File: src/rtl/fig_04b_regsel_ctrl_pkg.sv
// rtl/fig_04b_regsel_ctrl_pkg.sv - shared constants and types for the GSU register-select sequencer
package fig_04b_regsel_ctrl_pkg;

  localparam int         NREG_DEFAULT = 16;
  localparam int         SELW         = 4;
  localparam int         PC_REG_IDX   = 15;

  localparam logic [7:0] OP_ALT1      = 8'h3D;
  localparam logic [7:0] OP_ALT2      = 8'h3E;
  localparam logic [7:0] OP_ALT3      = 8'h3F;
  localparam logic [3:0] OP_TO_HI     = 4'h1;
  localparam logic [3:0] OP_WITH_HI   = 4'h2;
  localparam logic [3:0] OP_FROM_HI   = 4'hB;
  localparam logic [7:0] OP_BR_LO     = 8'h05;
  localparam logic [7:0] OP_BR_HI     = 8'h0F;

  typedef enum logic [1:0] {
    WR_SRC_ALU  = 2'd0,
    WR_SRC_LOAD = 2'd1,
    WR_SRC_HOST = 2'd2,
    WR_SRC_MOVE = 2'd3
  } wr_src_e;

  typedef enum logic [1:0] {
    ST_IDLE = 2'd0,
    ST_RUN  = 2'd1,
    ST_HOLD = 2'd2
  } state_e;

  typedef struct packed {
    logic [SELW-1:0] sel;
    wr_src_e         src;
  } wr_req_t;

  function automatic logic is_branch(input logic [7:0] op);
    return (op >= OP_BR_LO) && (op <= OP_BR_HI);
  endfunction

endpackage

File: src/rtl/fig_04b_regsel_wrarb.sv
// rtl/fig_04b_regsel_wrarb.sv - register-file write-port arbiter with one-entry hold buffer
module fig_04b_regsel_wrarb
  import fig_04b_regsel_ctrl_pkg::*;
(
  input  logic            clk,
  input  logic            reset_l,
  input  logic            go,
  input  logic            ld_we,
  input  logic [SELW-1:0] ld_dst,
  input  logic            host_we,
  input  logic [SELW-1:0] ha,
  input  logic            core_vld,
  input  wr_req_t         core_req,
  output logic            run_ok,
  output logic            host_ack,
  output logic            wr_en,
  output logic [SELW-1:0] wr_sel,
  output logic [1:0]      wr_src
);

  state_e  state_q, state_d;
  wr_req_t buf_q, buf_d;

  always_ff @(posedge clk or negedge reset_l) begin
    if (!reset_l) begin
      state_q <= ST_IDLE;
      buf_q   <= '{sel: '0, src: WR_SRC_ALU};
    end else begin
      state_q <= state_d;
      buf_q   <= buf_d;
    end
  end

  always_comb begin
    state_d  = state_q;
    buf_d    = buf_q;
    wr_en    = 1'b0;
    wr_sel   = '0;
    wr_src   = WR_SRC_ALU;
    host_ack = 1'b0;
    case (state_q)
      ST_IDLE: begin
        // A load still in flight when go dropped outranks the host.
        if (ld_we) begin
          wr_en  = 1'b1;
          wr_sel = ld_dst;
          wr_src = WR_SRC_LOAD;
        end else if (host_we) begin
          wr_en    = 1'b1;
          wr_sel   = ha;
          wr_src   = WR_SRC_HOST;
          host_ack = 1'b1;
        end
        if (go) state_d = ST_RUN;
      end
      ST_RUN: begin
        if (!go) state_d = ST_IDLE;
        if (ld_we) begin
          wr_en  = 1'b1;
          wr_sel = ld_dst;
          wr_src = WR_SRC_LOAD;
          if (core_vld) begin
            buf_d   = core_req;
            state_d = ST_HOLD;
          end
        end else if (core_vld) begin
          wr_en  = 1'b1;
          wr_sel = core_req.sel;
          wr_src = core_req.src;
        end
      end
      ST_HOLD: begin
        // A load arriving here still wins; the buffered entry waits another cycle.
        if (ld_we) begin
          wr_en  = 1'b1;
          wr_sel = ld_dst;
          wr_src = WR_SRC_LOAD;
        end else begin
          wr_en   = 1'b1;
          wr_sel  = buf_q.sel;
          wr_src  = buf_q.src;
          state_d = go ? ST_RUN : ST_IDLE;
        end
      end
      default: state_d = ST_IDLE;
    endcase
  end

  assign run_ok = (state_q == ST_RUN);

endmodule

File: src/rtl/fig_04b_regsel_ctrl.sv
// rtl/fig_04b_regsel_ctrl.sv - GSU prefix tracker and register-select sequencer
// FIG04B_ALT3_EN: when defined, opcode 0x3F acts as a combined ALT1+ALT2 prefix.
module fig_04b_regsel_ctrl
  import fig_04b_regsel_ctrl_pkg::*;
#(
  parameter int NREG   = NREG_DEFAULT,
  parameter int PC_REG = PC_REG_IDX
) (
  input  logic            clk,
  input  logic            reset_l,
  input  logic            go,
  input  logic            op_valid,
  input  logic [7:0]      op,
  output logic            op_ready,
  input  logic            resflags,
  input  logic            exec_we,
  input  logic            ld_we,
  input  logic [SELW-1:0] ld_dst,
  input  logic            host_we,
  input  logic [SELW-1:0] ha,
  output logic            host_ack,
  output logic [SELW-1:0] sreg,
  output logic [SELW-1:0] dreg,
  output logic            bflag,
  output logic            alt1,
  output logic            alt2,
  output logic [SELW-1:0] ysel,
  output logic [SELW-1:0] zsel,
  output logic            wr_en,
  output logic [SELW-1:0] wr_sel,
  output logic [1:0]      wr_src,
  output logic            moves_flags,
  output logic            pc_wr
);

  logic [SELW-1:0] sreg_q, sreg_d, dreg_q, dreg_d;
  logic            bflag_q, bflag_d, alt1_q, alt1_d, alt2_q, alt2_d;

  logic            run_ok, accept;
  logic [3:0]      op_hi, op_n;
  logic            is_to, is_with, is_from;
  logic            move_op, moves_op, core_vld;
  wr_req_t         core_req;

  assign op_hi    = op[7:4];
  assign op_n     = op[3:0];
  assign is_to    = (op_hi == OP_TO_HI);
  assign is_with  = (op_hi == OP_WITH_HI);
  assign is_from  = (op_hi == OP_FROM_HI);

  assign op_ready = run_ok;
  assign accept   = op_valid && run_ok;
  assign move_op  = accept && bflag_q && is_to;
  assign moves_op = accept && bflag_q && is_from;

  always_ff @(posedge clk or negedge reset_l) begin
    if (!reset_l) begin
      sreg_q  <= '0;
      dreg_q  <= '0;
      bflag_q <= 1'b0;
      alt1_q  <= 1'b0;
      alt2_q  <= 1'b0;
    end else begin
      sreg_q  <= sreg_d;
      dreg_q  <= dreg_d;
      bflag_q <= bflag_d;
      alt1_q  <= alt1_d;
      alt2_q  <= alt2_d;
    end
  end

  always_comb begin
    sreg_d  = sreg_q;
    dreg_d  = dreg_q;
    bflag_d = bflag_q;
    alt1_d  = alt1_q;
    alt2_d  = alt2_q;
    if (resflags) begin
      sreg_d  = '0;
      dreg_d  = '0;
      bflag_d = 1'b0;
      alt1_d  = 1'b0;
      alt2_d  = 1'b0;
    end else if (accept) begin
      if (op == OP_ALT1) begin
        alt1_d = 1'b1;
      end else if (op == OP_ALT2) begin
        alt2_d = 1'b1;
`ifdef FIG04B_ALT3_EN
      end else if (op == OP_ALT3) begin
        alt1_d = 1'b1;
        alt2_d = 1'b1;
`endif
      end else if (is_with) begin
        sreg_d  = op_n;
        dreg_d  = op_n;
        bflag_d = 1'b1;
      end else if (is_to && !bflag_q) begin
        dreg_d = op_n;
      end else if (is_from && !bflag_q) begin
        sreg_d = op_n;
      end else if (!is_branch(op)) begin
        // MOVE, MOVES and every executing opcode end the prefix chain.
        sreg_d  = '0;
        dreg_d  = '0;
        bflag_d = 1'b0;
        alt1_d  = 1'b0;
        alt2_d  = 1'b0;
      end
    end
  end

  always_comb begin
    core_req = '{sel: dreg_q, src: WR_SRC_ALU};
    core_vld = 1'b0;
    if (move_op) begin
      core_req = '{sel: op_n, src: WR_SRC_MOVE};
      core_vld = 1'b1;
    end else if (moves_op) begin
      core_req = '{sel: dreg_q, src: WR_SRC_MOVE};
      core_vld = 1'b1;
    end else if (accept && exec_we) begin
      core_vld = 1'b1;
    end
  end

  fig_04b_regsel_wrarb u_wrarb (
    .clk      (clk),
    .reset_l  (reset_l),
    .go       (go),
    .ld_we    (ld_we),
    .ld_dst   (ld_dst),
    .host_we  (host_we),
    .ha       (ha),
    .core_vld (core_vld),
    .core_req (core_req),
    .run_ok   (run_ok),
    .host_ack (host_ack),
    .wr_en    (wr_en),
    .wr_sel   (wr_sel),
    .wr_src   (wr_src)
  );

  assign ysel        = (op_valid && bflag_q && is_from) ? op_n : sreg_q;
  assign zsel        = op_n;
  assign moves_flags = moves_op;
  assign pc_wr       = wr_en && (PC_REG < NREG) && (int'(wr_sel) == PC_REG);

  assign sreg  = sreg_q;
  assign dreg  = dreg_q;
  assign bflag = bflag_q;
  assign alt1  = alt1_q;
  assign alt2  = alt2_q;

endmodule

File: config.mk
export PLATFORM = ihp-sg13g2
export DESIGN_NAME = fig_04b_regsel_ctrl
export DESIGN_NICKNAME = d
export VERILOG_FILES = /design/src/rtl/fig_04b_regsel_ctrl_pkg.sv /design/src/rtl/fig_04b_regsel_wrarb.sv /design/src/rtl/fig_04b_regsel_ctrl.sv
export SDC_FILE = /design/constraint.sdc
export NUM_CORES = 1
export LEC_CHECK = 0
export ABC_AREA = 1
export BUFFER_PORTS_ARGS = -buffer_cell sg13g2_buf_2
export CORE_MARGIN = 25
export CORE_UTILIZATION = 40
export DETAILED_ROUTE_END_ITERATION = 8
export PLACE_DENSITY = 0.66
export SLEW_MARGIN = 25
export SYNTH_ARGS = -nofsm -noshare
export SYNTH_HDL_FRONTEND = slang
export SYNTH_SLANG_ARGS = --single-unit
File: constraint.sdc
create_clock -name clk -period 2 [get_ports clk]
set_input_delay 0.1 -clock clk [delete_from_list [all_inputs] [get_ports clk]]
set_output_delay 0.1 -clock clk [all_outputs]
set_load 0.02 [all_outputs]
==> Word-level counts from Yosys, hierarchy flattened <==
Index checks and enable logic that the tools add are counted.
W data, S select, Z words.
{ "totals": {"mem_count": 0, "ff_bits": 19, "out_inout_bits": 30, "ramBits": 0, "word_cells": 122, "romBits": 0, "in_bits": 24, "latch_bits": 0} }
{ "classes": {"shift": 0, "mux": 64, "reduce_logical": 21, "n_eq_ne": 27, "div": 0, "order_cmp": 2, "addsub": 0, "n_mul": 0, "bitwise": 0} }
{ "ops": {"columns": ["op", "count"], "rows": [
  ["$mux W4", 21],
  ["$ne A3 B3 Y1 const B", 10],
  ["$mux W1", 27],
  ["$mux W2", 11],
  ["$reduce_and A6 Y1", 3],
  ["$eq A8 B6 Y1 const B", 2],
  ["$ne A4 B4 Y1 const B", 3],
  ["$pmux W2 S3", 2],
  ["$pmux W4 S3", 1],
  ["$logic_and A1 B1 Y1", 11],
  ["$reduce_and A5 Y1", 2],
  ["$eq A4 B1 Y1 const B", 2],
  ["$ge A8 B3 Y1 const B", 1],
  ["$le A8 B4 Y1 const B", 1],
  ["$ne A2 B2 Y1 const B", 4],
  ["$mux W6", 1],
  ["$ne A3 B2 Y1 const B", 2],
  ["$eq A4 B2 Y1 const B", 1],
  ["$eq A4 B4 Y1 const B", 1],
  ["$pmux W1 S3", 1],
  ["$reduce_and A3 Y1", 1],
  ["$eq A2 B1 Y1 const B", 1],
  ["$eq A2 B2 Y1 const B", 1],
  ["$logic_not A2 Y1", 1],
  ["3 further kinds", 3]
]} }

==> Longest topological paths before layout <==
Gate-level depths: netlist of the first run.
{ "logic_depth": {"depth_word": 11, "mapped_depth": 12, "ltp_nobuf": 12} }

==> Hierarchy <==
From an unflattened synthesis of the first run, not the netlist that was laid out.
{ "hier_totals": {"cells_unflattened": 225, "area_unflattened_um2": 2683.5} }
{ "by_module_without_submodules": {"columns": ["mod", "seq_area_each_um2", "n_inst", "cells_per_inst", "area_per_inst_um2"], "rows": [
  ["fig_04b_regsel_ctrl", 538.9, 1, 137, 1636.6],
  ["fig_04b_regsel_wrarb", 391.9, 1, 88, 1046.9]
]} }

==> Worst setup path after synthesis of the first run <==
No wires, ideal clock.
{ "synth_path": {"path_kind": "register -> output", "from": "register u_wrarb.state_q[1]", "to": "output pc_wr", "required_time_ps": 1900, "stages_incl_launch_ff": 12, "slack_ps": 830, "path_buffers": 0, "arrival_time_ps": 1070, "path_cell_list": "dfrbpq_1 inv_8 nand2_1 inv_1 nand3_1 nand2_2 nand3_1 nand2_1 nand2_1 nand2_2 nand2_1 nor2_2"} }
{ "synth_between": {"elab_chain_len": 11, "word_cells_on_any_way": 20, "classes_between": "eq/ne: 3; mux: 10; reduce/logical: 7"} }
{ "synth_lines": {"columns": ["item", "line_no", "source"], "rows": [
  ["from (decl)", "fig_04b_regsel_wrarb.sv:21", "state_e state_q, state_d;"],
  ["from (signal assigned)", "fig_04b_regsel_wrarb.sv:29", "state_q <= state_d;"],
  ["$eq A2 B1 Y1 *", "fig_04b_regsel_wrarb.sv:89", "assign run_ok = (state_q == ST_RUN);"],
  ["named net op_ready", "fig_04b_regsel_ctrl.sv:14", "output logic op_ready,"],
  ["$logic_and A1 B1 Y1", "fig_04b_regsel_ctrl.sv:52", "assign accept = op_valid && run_ok;"],
  ["$logic_and A1 B1 Y1, on equally long branches", "fig_04b_regsel_ctrl.sv:122, fig_04b_regsel_ctrl.sv:53, fig_04b_regsel_ctrl.sv:54", null],
  ["$mux W1 or $logic_and A1 B1 Y1 (tied branches)", "fig_04b_regsel_ctrl.sv:122, fig_04b_regsel_ctrl.sv:54", null],
  ["$mux W1", "fig_04b_regsel_ctrl.sv:119", "end else if (moves_op) begin"],
  ["$mux W1", "fig_04b_regsel_ctrl.sv:116", "if (move_op) begin"],
  ["$mux W4", "fig_04b_regsel_wrarb.sv:66", "end else if (core_vld) begin"],
  ["$mux W4", "fig_04b_regsel_wrarb.sv:58", "if (ld_we) begin"],
  ["$pmux W4 S3 *", "fig_04b_regsel_wrarb.sv:41", "case (state_q)"],
  ["named net wr_sel[1]", "fig_04b_regsel_ctrl.sv:30", "output logic [SELW-1:0] wr_sel,"],
  ["$eq A4 B1 Y1 *", "fig_04b_regsel_ctrl.sv:147", "assign pc_wr = wr_en && (PC_REG < NREG) && (int'(wr_sel) == PC_REG);"],
  ["$logic_and A1 B1 Y1 *", "fig_04b_regsel_ctrl.sv:147", null],
  ["to (decl)", "fig_04b_regsel_ctrl.sv:33", "output logic pc_wr"]
]} }
The timed path passes the listed nets; every way through them passes the cells marked *.

==> Worst setup path after layout of the first run <==
{ "layout_path": {"from": "register u_wrarb.state_q[1]", "to": "output pc_wr"} }
{ "layout_between": {"elab_chain_len": 11, "word_cells_on_any_way": 20, "classes_between": "eq/ne: 3; mux: 10; reduce/logical: 7"} }
{ "layout_lines": {"columns": ["item", "line_no"], "rows": [
  ["$eq A2 B1 Y1", "fig_04b_regsel_wrarb.sv:41, fig_04b_regsel_wrarb.sv:89"],
  ["$logic_and A1 B1 Y1", "fig_04b_regsel_ctrl.sv:52"],
  ["$logic_and A1 B1 Y1, on equally long branches", "fig_04b_regsel_ctrl.sv:122, fig_04b_regsel_ctrl.sv:53, fig_04b_regsel_ctrl.sv:54"],
  ["$mux W1 or $logic_and A1 B1 Y1 (tied branches)", "fig_04b_regsel_ctrl.sv:122, fig_04b_regsel_ctrl.sv:54"],
  ["$mux W1", "fig_04b_regsel_ctrl.sv:119"],
  ["$mux W1", "fig_04b_regsel_ctrl.sv:116"],
  ["$mux W4", "fig_04b_regsel_wrarb.sv:66"],
  ["$mux W4", "fig_04b_regsel_wrarb.sv:58"],
  ["$pmux W4 S3", "fig_04b_regsel_wrarb.sv:41"],
  ["$eq A4 B1 Y1", "fig_04b_regsel_ctrl.sv:147"],
  ["$logic_and A1 B1 Y1 *", "fig_04b_regsel_ctrl.sv:147"]
]} }
Mark *: on every way between the ends. The rest lies on a longest branch, timed or not.

==> reports/metrics.cfg, run 1 <==
[logic_synthesis]
syn_nets=218
synth_area_um2=2410
yosysUniqueCellTypes=24
yosysWarnings=1
synthCells=194
synth-seq-cells=18
synth_seq_area_share=0.365
avgSynthCellArea_um2=12.4

[cts]
cts_buffer_depth=2
cts_made_buffers=5
clk_latency_ps=190
htree_levels=2
clkTransAtPathRegs_ps=40
post-cts-setup-buffers=0
cts_tree=built
numClockSinks=18
cts_resized=0
holdBufCountCts=0
root_buffer=buf_4

[power_and_ir_drop]
p_per_area_nw_per_um2=312
leakagePower_nw=190
p_int_uw=709
comb_power_share=0.193
swShare=0.228
pwr-share-seq=0.610
pwr-share-clk=0.197
vdd_ir_drop_max_mv=4.08
p_sw_uw=210

[timing]
period_share=0.730
layout_min_cycle_time_ps=1460
setup_viol=0
finalClockSkew_ps=5.56
slew_viol_final=0
slew_headroom=0.874
hold_violations=0
fanout_violations=0
clock.fmax_mhz=685
rsz0062_at_grt=no
finalSetupTns_ps=0
worst_pin_slew_ps=317

[die]
rows=20
die_h_um=128
io_pins=54
die_w_um=128
dieArea_um2=16300
tapCellCount=0
initial_core_util=0.416
core_um2=5810

[setup_path]
critPathKind=flop to output pin
cp_max_fo=6
crit_path_start_kind=flop
worstPathCellList=inv_8 > nand3_1 > nor2b_2 > o21ai_1 > nand2_2 > nand3_1 > nand2_1 > nand2_2 > nand2_2 > nand2_2 > nor2_2 > buf_2
max_stage_delay_ps=250
critical_path.slowest_cell=dfrbpq_1
r2r_cells=8
crit_buf_inv=2
critPathMostFrequentCell=nand2_2
crit_arrival_ps=1360
r2r-start=u_wrarb.state_q[1]$_DFFE_PN0P_
end_kind=output pin
r2r-end=u_wrarb.buf_q[3]$_DFFE_PN0P_
cp_top_family=simple AND/OR/NAND/NOR gates
rrSetupSlack_ps=750
required_ps=1900

[routing]
vias_per_cell=5.61
num_vias=1414
drt-pass1-iter-count=4
drt-wirelength-per-cell_um=24.1
wl_mm=6.08
ant_nets=0
route.detailed.drc=0
drt_iter0_markers=75

[cells_and_area]
final_cell_mix=53 x buf_2, 35 x nand2_1, 28 x inv_1
layout_commonest_cell=buf_2
antenna_cells=0
final_cells=252
final_nets=276
final_layout_size_suffix_gt1_frac=0.321
syn_to_final_growth_pct=22.0

[min_path]
hold-path-endpoint=u_wrarb.state_q[0]$_DFFE_PN0P_
min_from=go
hold_class=primary input to flop
holdPathStages=3

[global_routing]
grtUsageTotal=0.0529
metal4_usage=0
grt_max_degree=9
metal2_usage=0.124
gr-total-overflow=0
grt_pass1_vias=1461
grt_pass1_wl_mm=9.33
grt.busiest_layer=Metal2
use_metal3=0.0914
antenna_found_initial=0

[run]
cap_violations=0

[outcome]
outcome=finished clean

[placed_design]
placedCellCount=245
place_congestion=0.541
port_buffers=53
dpl.hpwl_mm=5.15

-- state kept, by name (all words and copies together), names as in the netlist --
| signal | flops |
|---|---|
| alt1 | 1 |
| u_wrarb.state_q | 2 |
| sreg | 4 |
| alt2 | 1 |
| u_wrarb.buf_q | 5 |
| dreg | 4 |
| bflag | 1 |
-- per-stage QoR --
stage	hold slack, ps	util	instance area (um^2)	worst slack, ps	power (mW)
global route	72.9	0.507	2940	389	0.970
CTS	63.9	0.507	2940	540	0.929
detailed placement	266	0.493	2860	759	0.746
floorplan	193	-	2410	830	0.670
global placement	262	0.493	2860	765	0.745
finish	72.9	0.507	2940	540	0.919
-- area by class of cell --
class	count	area, um^2
Fill cell	370	2860
Multi-Input combinational cell	137	1260
Sequential cell	18	882
Timing Repair Buffer	59	524
Inverter	31	189
Clock buffer	5	72.6
Clock inverter	2	10.9
-- worst reg2reg max path, stage delays in order (launching register included) --
cell and delay, ps:
dfrbpq_1 250, inv_8 40, nand3_1 110, nor2b_2 130
o21ai_1 110, nand2_2 80, inv_2 50, nor2_2 160
mux2_1 200
-- power by group through the flow --
stage | clock network (mW) | registers, mW | logic (mW)
after CTS | 0.188 | 0.562 | 0.180
after global routing | 0.206 | 0.566 | 0.199
after global placement | 0 | 0.566 | 0.179
after detailed placement | 0 | 0.567 | 0.178
after floorplan | 0 | 0.572 | 0.0983
final | 0.181 | 0.561 | 0.177
-- kinds of logic after synthesis --
family / Yosys count / share of synthesized area
mux: 4 / 0.0301
simple gates: 99 / 0.357
compound gates: 34 / 0.137
flops: 18 / 0.365
buf+inv: 39 / 0.111
-- routing by layer --
metal   share of wire  up-vias  wire length [um]
Metal4          0.012        0                74
Metal2           0.49      637              2970
Metal1              -      761                 -
Metal5              0        -                 0
Metal3           0.50       16              3030
-- synth_stat cells --
cell,instances,share of area
nand2_1,35,0.11
inv_1,26,0.059
dfrbpq_1,18,0.37
nor2_1,18,0.054
nand3_1,16,0.060
a21oi_1,15,0.056
o21ai_1,15,0.056
nand2_2,11,0.050
nor3_1,6,0.023
buf_1,5,0.015
a221oi_1,4,0.024
inv_2,4,0.012
mux2_1,4,0.030
nor2_2,4,0.018
nand4_1,3,0.014
buf_2,2,0.0075
and2_1,1,0.0038
and3_1,1,0.0053
buf_8,1,0.0098
inv_8,1,0.0075
nor2b_2,1,0.0053
nor3_2,1,0.0068
nor4_2,1,0.0090
or2_1,1,0.0038
-- worst max path at each step --
stage / startpoint / endpoint / slack, ps / cells after the start
2_1_floorplan: u_wrarb.state_q[1]$_DFFE_PN0P_ / pc_wr / 830 / 11
4_1_cts: u_wrarb.state_q[1]$_DFFE_PN0P_ / pc_wr / 540 / 12
6_report: u_wrarb.state_q[1]$_DFFE_PN0P_ / pc_wr / 540 / 12
3_3_place_gp: u_wrarb.state_q[0]$_DFFE_PN0P_ / pc_wr / 760 / 7
5_1_grt: u_wrarb.state_q[0]$_DFFE_PN0P_ / pc_wr / 390 / 11
3_5_place_dp: u_wrarb.state_q[1]$_DFFE_PN0P_ / pc_wr / 760 / 12
Note: power is estimated with default switching activity, not from simulation.
==> inputs of run 2 (changes only) <==
==> constraint.sdc (replaced) <==
create_clock -name clk -period 1.38 [get_ports clk]
set_input_delay 0.069 -clock clk [delete_from_list [all_inputs] [get_ports clk]]
set_output_delay 0.069 -clock clk [all_outputs]
set_load 0.02 [all_outputs]
==> run 2 against run 1 <==
Via count up 3.5%. Non-clock buffer count up 17. Count of clock-buffer cells in the layout unchanged. Utilization up 3.4 points. Die area unchanged. Highest routed layer unchanged. Register-to-register slack worse by 680 ps. Sequential share of layout area down 1.8 points. Clock skew up 0.70 ps. Final cell count up 6.7%.
==> reports/metrics.cfg, run 2 (same netlist as run 1, synthesis figures left out) <==
[placed_design]
port_buffers=53  ; unchanged
place_congestion=0.545  ; +0.67%
dpl.hpwl_mm=5.15  ; about the same

[routing]
drt-pass1-iter-count=4  ; unchanged
num_vias=1463  ; +3.5%
route.detailed.drc=0  ; unchanged
drt-wirelength-per-cell_um=23.3  ; -3.5%
wl_mm=6.26  ; +3.0%
ant_nets=0  ; unchanged
vias_per_cell=5.44  ; -3.1%
drt_iter0_markers=42  ; -44%

[die]
initial_core_util=0.416  ; unchanged
io_pins=54  ; unchanged
tapCellCount=0  ; unchanged
core_um2=5810  ; unchanged
rows=20  ; unchanged
dieArea_um2=16300  ; unchanged
die_w_um=128  ; unchanged
die_h_um=128  ; unchanged

[timing]
clock.fmax_mhz=726
setup_viol=0  ; unchanged
worst_pin_slew_ps=289  ; -27.9 ps
finalClockSkew_ps=6.27  ; +0.705 ps
slew_headroom=0.885  ; +0.0111
slew_viol_final=0  ; unchanged
hold_violations=0  ; unchanged
period_share=0.998
rsz0062_at_grt=yes
worst_hold_slack_ps=45.3  ; -27.5 ps
layout_min_cycle_time_ps=1380
finalSetupTns_ps=0  ; unchanged
fanout_violations=0  ; unchanged

[power_and_ir_drop]
pwr-share-seq=0.599  ; -0.011
pwr-share-clk=0.191  ; -0.006
fin_total_pwr_mw=1.36  ; +48%
comb_power_share=0.210  ; +0.017
leakagePower_nw=177  ; -6.7%
vdd_ir_drop_max_mv=4.37  ; +7.0%
p_int_mw=1.05  ; +48%
p_sw_uw=311  ; +48%
p_per_area_nw_per_um2=433  ; +39%
swShare=0.229  ; +0.000839

[setup_path]
crit_arrival_ps=1310  ; -50 ps
end_kind=output pin
required_ps=1310  ; -590 ps
cp_max_fo=6  ; unchanged
critPathMostFrequentCell=nand2_2
crit_path_start_kind=flop
worstPathCellList=inv_8 > nand3_1 > nor2b_2 > nand3_1 > nand2_2 > nand3_1 > nand2_1 > nand2_2 > nand2_2 > nand2_2 > nor2_2 > buf_8
critical_path.slowest_cell=dfrbpq_2
max_stage_delay_ps=210  ; -40 ps
critical_path.startpoint=u_wrarb.state_q[1]$_DFFE_PN0P_
r2r-start=u_wrarb.state_q[1]$_DFFE_PN0P_
critPathKind=flop to output pin

[global_routing]
gr-total-overflow=0  ; unchanged
grt_max_degree=9  ; unchanged
grtUsageTotal=0.0528  ; -0.000127
antenna_found_initial=0  ; unchanged
grt_pass1_vias=1470  ; +0.62%
grt_pass1_wl_mm=9.33  ; unchanged

[cts]
root_buffer=buf_4
numClockSinks=18  ; unchanged
htree_levels=2  ; unchanged
cts_tree=built
cts_made_buffers=5  ; unchanged
cts_buffer_depth=2  ; unchanged
clkTransAtPathRegs_ps=40  ; about the same
clk_latency_ps=190  ; about the same

[cells_and_area]
final_layout_size_suffix_gt1_frac=0.349  ; +0.0280
final_cell_mix=52 x buf_2, 28 x nand2_1, 27 x inv_1
final_nets=293  ; +6.2%
syn_to_final_growth_pct=30.1
antenna_cells=0  ; unchanged
layout_commonest_cell=buf_2
largest_register_ffs=5  ; unchanged
top_register=u_wrarb.buf_q

[outcome]
outcome=finished clean

[min_path]
hold_class=primary input to flop
min_from=go

[run]
cap_violations=0  ; unchanged

-- run 2: power by group through the flow --
stage	clock, mW	sequential, mW	combinational, mW
after floorplan	0	0.829	0.142
after global placement	0	0.821	0.260
after detailed placement	0	0.822	0.260
after CTS	0.268	0.814	0.267
after global routing	0.292	0.819	0.315
final	0.260	0.813	0.286
-- run 2: per-stage QoR --
step,instance area [um^2],setup WS [ps],util,instances
finish,3140,2.22,0.541,269
CTS,3020,0.0807,0.521,263
global route,3140,-121,0.541,269
detailed placement,2870,132,0.494,246
global placement,2870,174,0.494,246
floorplan,2410,241,-,194
-- run 2: what timing repair did --
item                                    CTS  global route
pin swaps                                 1            11
setup buffers                            10             9
endpoints found under the setup margin    1            14
hold buffers                              0             0
resized for setup                         1            15
-- run 2: path summary, 6_finish.rpt --
check	slack [ps]	endpoint	cells after the start
setup reg to reg	70	u_wrarb.buf_q[2]$_DFFE_PN0P_	10
min in group asynchronous	70	sreg[2]$_DFFE_PN0P_	1
hold / removal	50	u_wrarb.state_q[0]$_DFFE_PN0P_	3
hold reg to reg	280	alt1$_DFFE_PN0P_	2
setup / recovery	2	pc_wr	12
max in group asynchronous	1000	u_wrarb.buf_q[2]$_DFFE_PN0P_	2
-- run 2: cell type report --
class,instances,area [um^2]
sequential,18,884
fill,375,2670
clock buffer,5,72.6
timing repair buffer,76,686
multi-input combinational,137,1300
inverter,31,191
clock inverter,2,10.9
-- run 2: per-layer routing --
layer | wire, um | track usage
Metal2 | 3180 | 0.125
Metal3 | 2940 | 0.0898
Metal4 | 139 | 0
Metal5 | 0 | 0
-- run 2: worst max-delay path, delay by kind of cell (launching register included) --
family | cells | cell delay, ps
and+or+nand+nor | 10 | 800
DFF | 1 | 210
buffers and inverters | 2 | 110
==> inputs of run 3 (changes only) <==
--- a/config.mk
+++ b/config.mk
@@ -5,12 +5,11 @@
 export SDC_FILE = /design/constraint.sdc
 export NUM_CORES = 1
 export LEC_CHECK = 0
-export ABC_AREA = 1
 export BUFFER_PORTS_ARGS = -buffer_cell sg13g2_buf_2
 export CORE_MARGIN = 25
 export CORE_UTILIZATION = 40
 export DETAILED_ROUTE_END_ITERATION = 8
-export PLACE_DENSITY = 0.66
+export PLACE_DENSITY = 0.65
 export SLEW_MARGIN = 25
 export SYNTH_ARGS = -nofsm -noshare
 export SYNTH_HDL_FRONTEND = slang
==> run 3 against run 2 <==
The run now ends with negative setup slack unresolved. Worst setup slack lost 27 ps. Power shrank 9.0%. Sequential power shrank 9.0%. Synthesized cell count shrank 13%. Critical path depth shrank 5. Final cell count shrank 13%. Combinational power shrank 17%. Die area grew 0.96%. Design area shrank 2.0%. Clock power is essentially flat. Critical endpoint unchanged.
==> reports/metrics.cfg, run 3 <==
[outcome]
outcome=finished with violations
violations=negative setup slack

[timing]
slew_headroom=0.905  ; +0.0201
worst_pin_slew_ps=238  ; -50.5 ps
hold_violations=0  ; unchanged
layout_min_cycle_time_ps=1400  ; +27.1 ps
worst_slack_ps=-24.9  ; -27.1 ps
setup_viol=1  ; +1
finalSetupTns_ps=-24.9  ; -24.9 ps
fanout_violations=0  ; unchanged
clock.fmax_mhz=712  ; -1.9%
finalClockSkew_ps=3.95  ; -2.32 ps
rsz0062_at_grt=yes
period_share=1.02  ; +0.0196
slew_viol_final=0  ; unchanged

[cts]
cts_buffer_depth=2  ; unchanged
clkTransAtPathRegs_ps=40  ; about the same
numClockSinks=18  ; unchanged
cts_tree=built
htree_levels=2  ; unchanged
root_buffer=buf_4
holdBufCountCts=0  ; unchanged
clk_latency_ps=190  ; about the same
cts_made_buffers=5  ; unchanged

[power_and_ir_drop]
swShare=0.211  ; -0.0184
p_per_area_nw_per_um2=402  ; -7.1%
comb_power_share=0.191  ; -0.019
leakagePower_nw=187  ; +5.9%
pwr-share-clk=0.211  ; +0.020
p_int_uw=976  ; -6.8%
p_sw_uw=261  ; -16%
vdd_ir_drop_max_mv=3.48  ; -20%
pwr-share-seq=0.598  ; about the same

[die]
tapCellCount=0  ; unchanged
core_um2=5880  ; +1.3%
rows=20  ; unchanged
die_w_um=128  ; +0.48%
die_h_um=128  ; +0.48%
dieArea_um2=16500  ; +0.96%
io_pins=54  ; unchanged
initial_core_util=0.417  ; +0.00135

[logic_synthesis]
avgSynthCellArea_um2=14.6  ; +17%
synth-seq-cells=18  ; unchanged
synth_area_um2=2450  ; +1.6%
synth.most_common_cell=mux2_1
synthTopCellsByCount=19 x mux2_1, 18 x dfrbpq_1, 14 x and2_1, 14 x inv_1, 14 x nand2_1
syn_nets=192  ; -12%
synth_seq_area_share=0.360  ; -0.00566
synthCells=168  ; -13%
yosysWarnings=1  ; unchanged
ys.flop_type=dfrbpq_1
yosys.area.top_type=dfrbpq_1
synthTopCellsByArea=dfrbpq_1 36%, mux2_1 14%, and2_1 5.2%
synth_top_area_share=0.360  ; -0.00566
yosysUniqueCellTypes=27  ; +13%

[cells_and_area]
top_register=u_wrarb.buf_q
layout_commonest_cell=buf_2
final_layout_size_suffix_gt1_frac=0.292  ; -0.0576
largest_register_ffs=5  ; unchanged
syn_to_final_growth_pct=25.5
final_cells=233  ; -13%
final_cell_mix=52 x buf_2, 19 x mux2_1, 17 x dfrbpq_1
antenna_cells=0  ; unchanged
final_nets=257  ; -12%

[setup_path]
crit_arrival_ps=1340  ; +30 ps
r2r-start=u_wrarb.state_q[0]$_DFFE_PN0P_
critical_path.startpoint=u_wrarb.state_q[0]$_DFFE_PN0P_
cp_max_fo=5  ; -1
crit_path_start_kind=flop
critPathKind=flop to output pin
required_ps=1310  ; about the same
end_kind=output pin

[routing]
num_vias=1319  ; -9.8%
route.detailed.drc=0  ; unchanged
drt-wirelength-per-cell_um=24.7  ; +6.3%
metal3WireLength_mm=2.30  ; -22%
wl_mm=5.76  ; -8.0%
metal2Wirelength_mm=3.36  ; +5.8%
drt_iter0_markers=54  ; +29%
ant_nets=0  ; unchanged
drt-pass1-iter-count=4  ; unchanged
metal4_length_um=95  ; -32%
vias_per_cell=5.66  ; +4.1%

[global_routing]
antenna_found_initial=0  ; unchanged
gr-total-overflow=0  ; unchanged
grt_max_degree=9  ; unchanged
grt_pass1_wl_mm=8.76  ; -6.2%
grtUsageTotal=0.0491  ; -0.00371
grt_pass1_vias=1393  ; -5.2%

[placed_design]
dpl.hpwl_mm=4.87  ; -5.4%
place_congestion=0.530  ; -2.7%
placedCellCount=222  ; -9.8%
port_buffers=53  ; unchanged

[min_path]
min_from=go
hold_class=primary input to flop

[run]
cap_violations=0  ; unchanged

run 3: kinds of logic (layout without fill, tap and decap cells):
| family | count (synthesis) | in the layout | share of synthesized area |
|---|---|---|---|
| buffers and inverters | 24 | 89 | 0.0674 |
| DFF | 18 | 18 | 0.360 |
| AOI/OAI and AO/OA | 36 | 36 | 0.157 |
| and+or+nand+nor | 67 | 67 | 0.247 |
| muxes | 21 | 21 | 0.157 |
| xor gates and xnor gates | 2 | 2 | 0.0118 |
run 3: critical path, stage by stage (launching register included):
cell	delay, ps
dfrbpq_1	180
nor2b_2	110
and4_2	240
mux2_1	190
a221oi_1	150
buf_2	120
nor4_2	40
buf_2	110
run 3: path summary, 6_finish.rpt:
kind,endpoint,slack (ps),cells past startpoint
setup / recovery,pc_wr,-20,7
hold / removal,u_wrarb.state_q[0]$_DFFE_PN0P_,40,2
setup reg to reg,dreg[0]$_DFFE_PN0P_,170,7
hold reg to reg,u_wrarb.buf_q[4]$_DFFE_PN0P_,330,1
max in group asynchronous,u_wrarb.state_q[0]$_DFFE_PN0P_,1000,2
min in group asynchronous,alt2$_DFFE_PN0P_,80,1
run 3: per-layer routing:
metal,vias up,GRT usage,part of all wire
Metal1,731,-,-
Metal2,569,0.129,0.58
Metal3,19,0.0740,0.40
Metal4,0,0,0.016
Metal5,-,0,0
run 3: through the flow:
stage | area (um^2) | util | hold slack (ps) | power, mW | worst slack [ps]
floorplan | 2450 | - | 159 | 0.873 | 111
global placement | 2920 | 0.497 | 234 | 0.973 | 145
detailed placement | 2920 | 0.497 | 233 | 0.973 | 124
CTS | 3020 | 0.514 | 36.6 | 1.23 | -36.1
global route | 3080 | 0.523 | 28.5 | 1.29 | -128
finish | 3080 | 0.523 | 38.0 | 1.24 | -24.9
run 3: final cells by class:
class / instances / area (um^2)
fill: 361 / 2800
clock buffer: 5 / 72.6
sequential: 18 / 884
inverter: 14 / 78.0
timing repair buffer: 68 / 621
multi-input combinational: 126 / 1410
clock inverter: 2 / 10.9
run 3: power groups by stage:
stage	Clock, mW	Sequential (mW)	Combinational (mW)
2_1_floorplan	0	0.755	0.119
3_3_place_gp	0	0.748	0.225
6_report	0.261	0.740	0.236
3_5_place_dp	0	0.749	0.224
5_1_grt	0.291	0.742	0.260
4_1_cts	0.266	0.740	0.226
run 3: repair_timing:
| action | 4_1_cts | 5_1_grt |
|---|---|---|
| pin swaps | 3 | 1 |
| resized for setup | 1 | 5 |
| setup buffers | 2 | 2 |
| endpoints found under the setup margin | 5 | 5 |
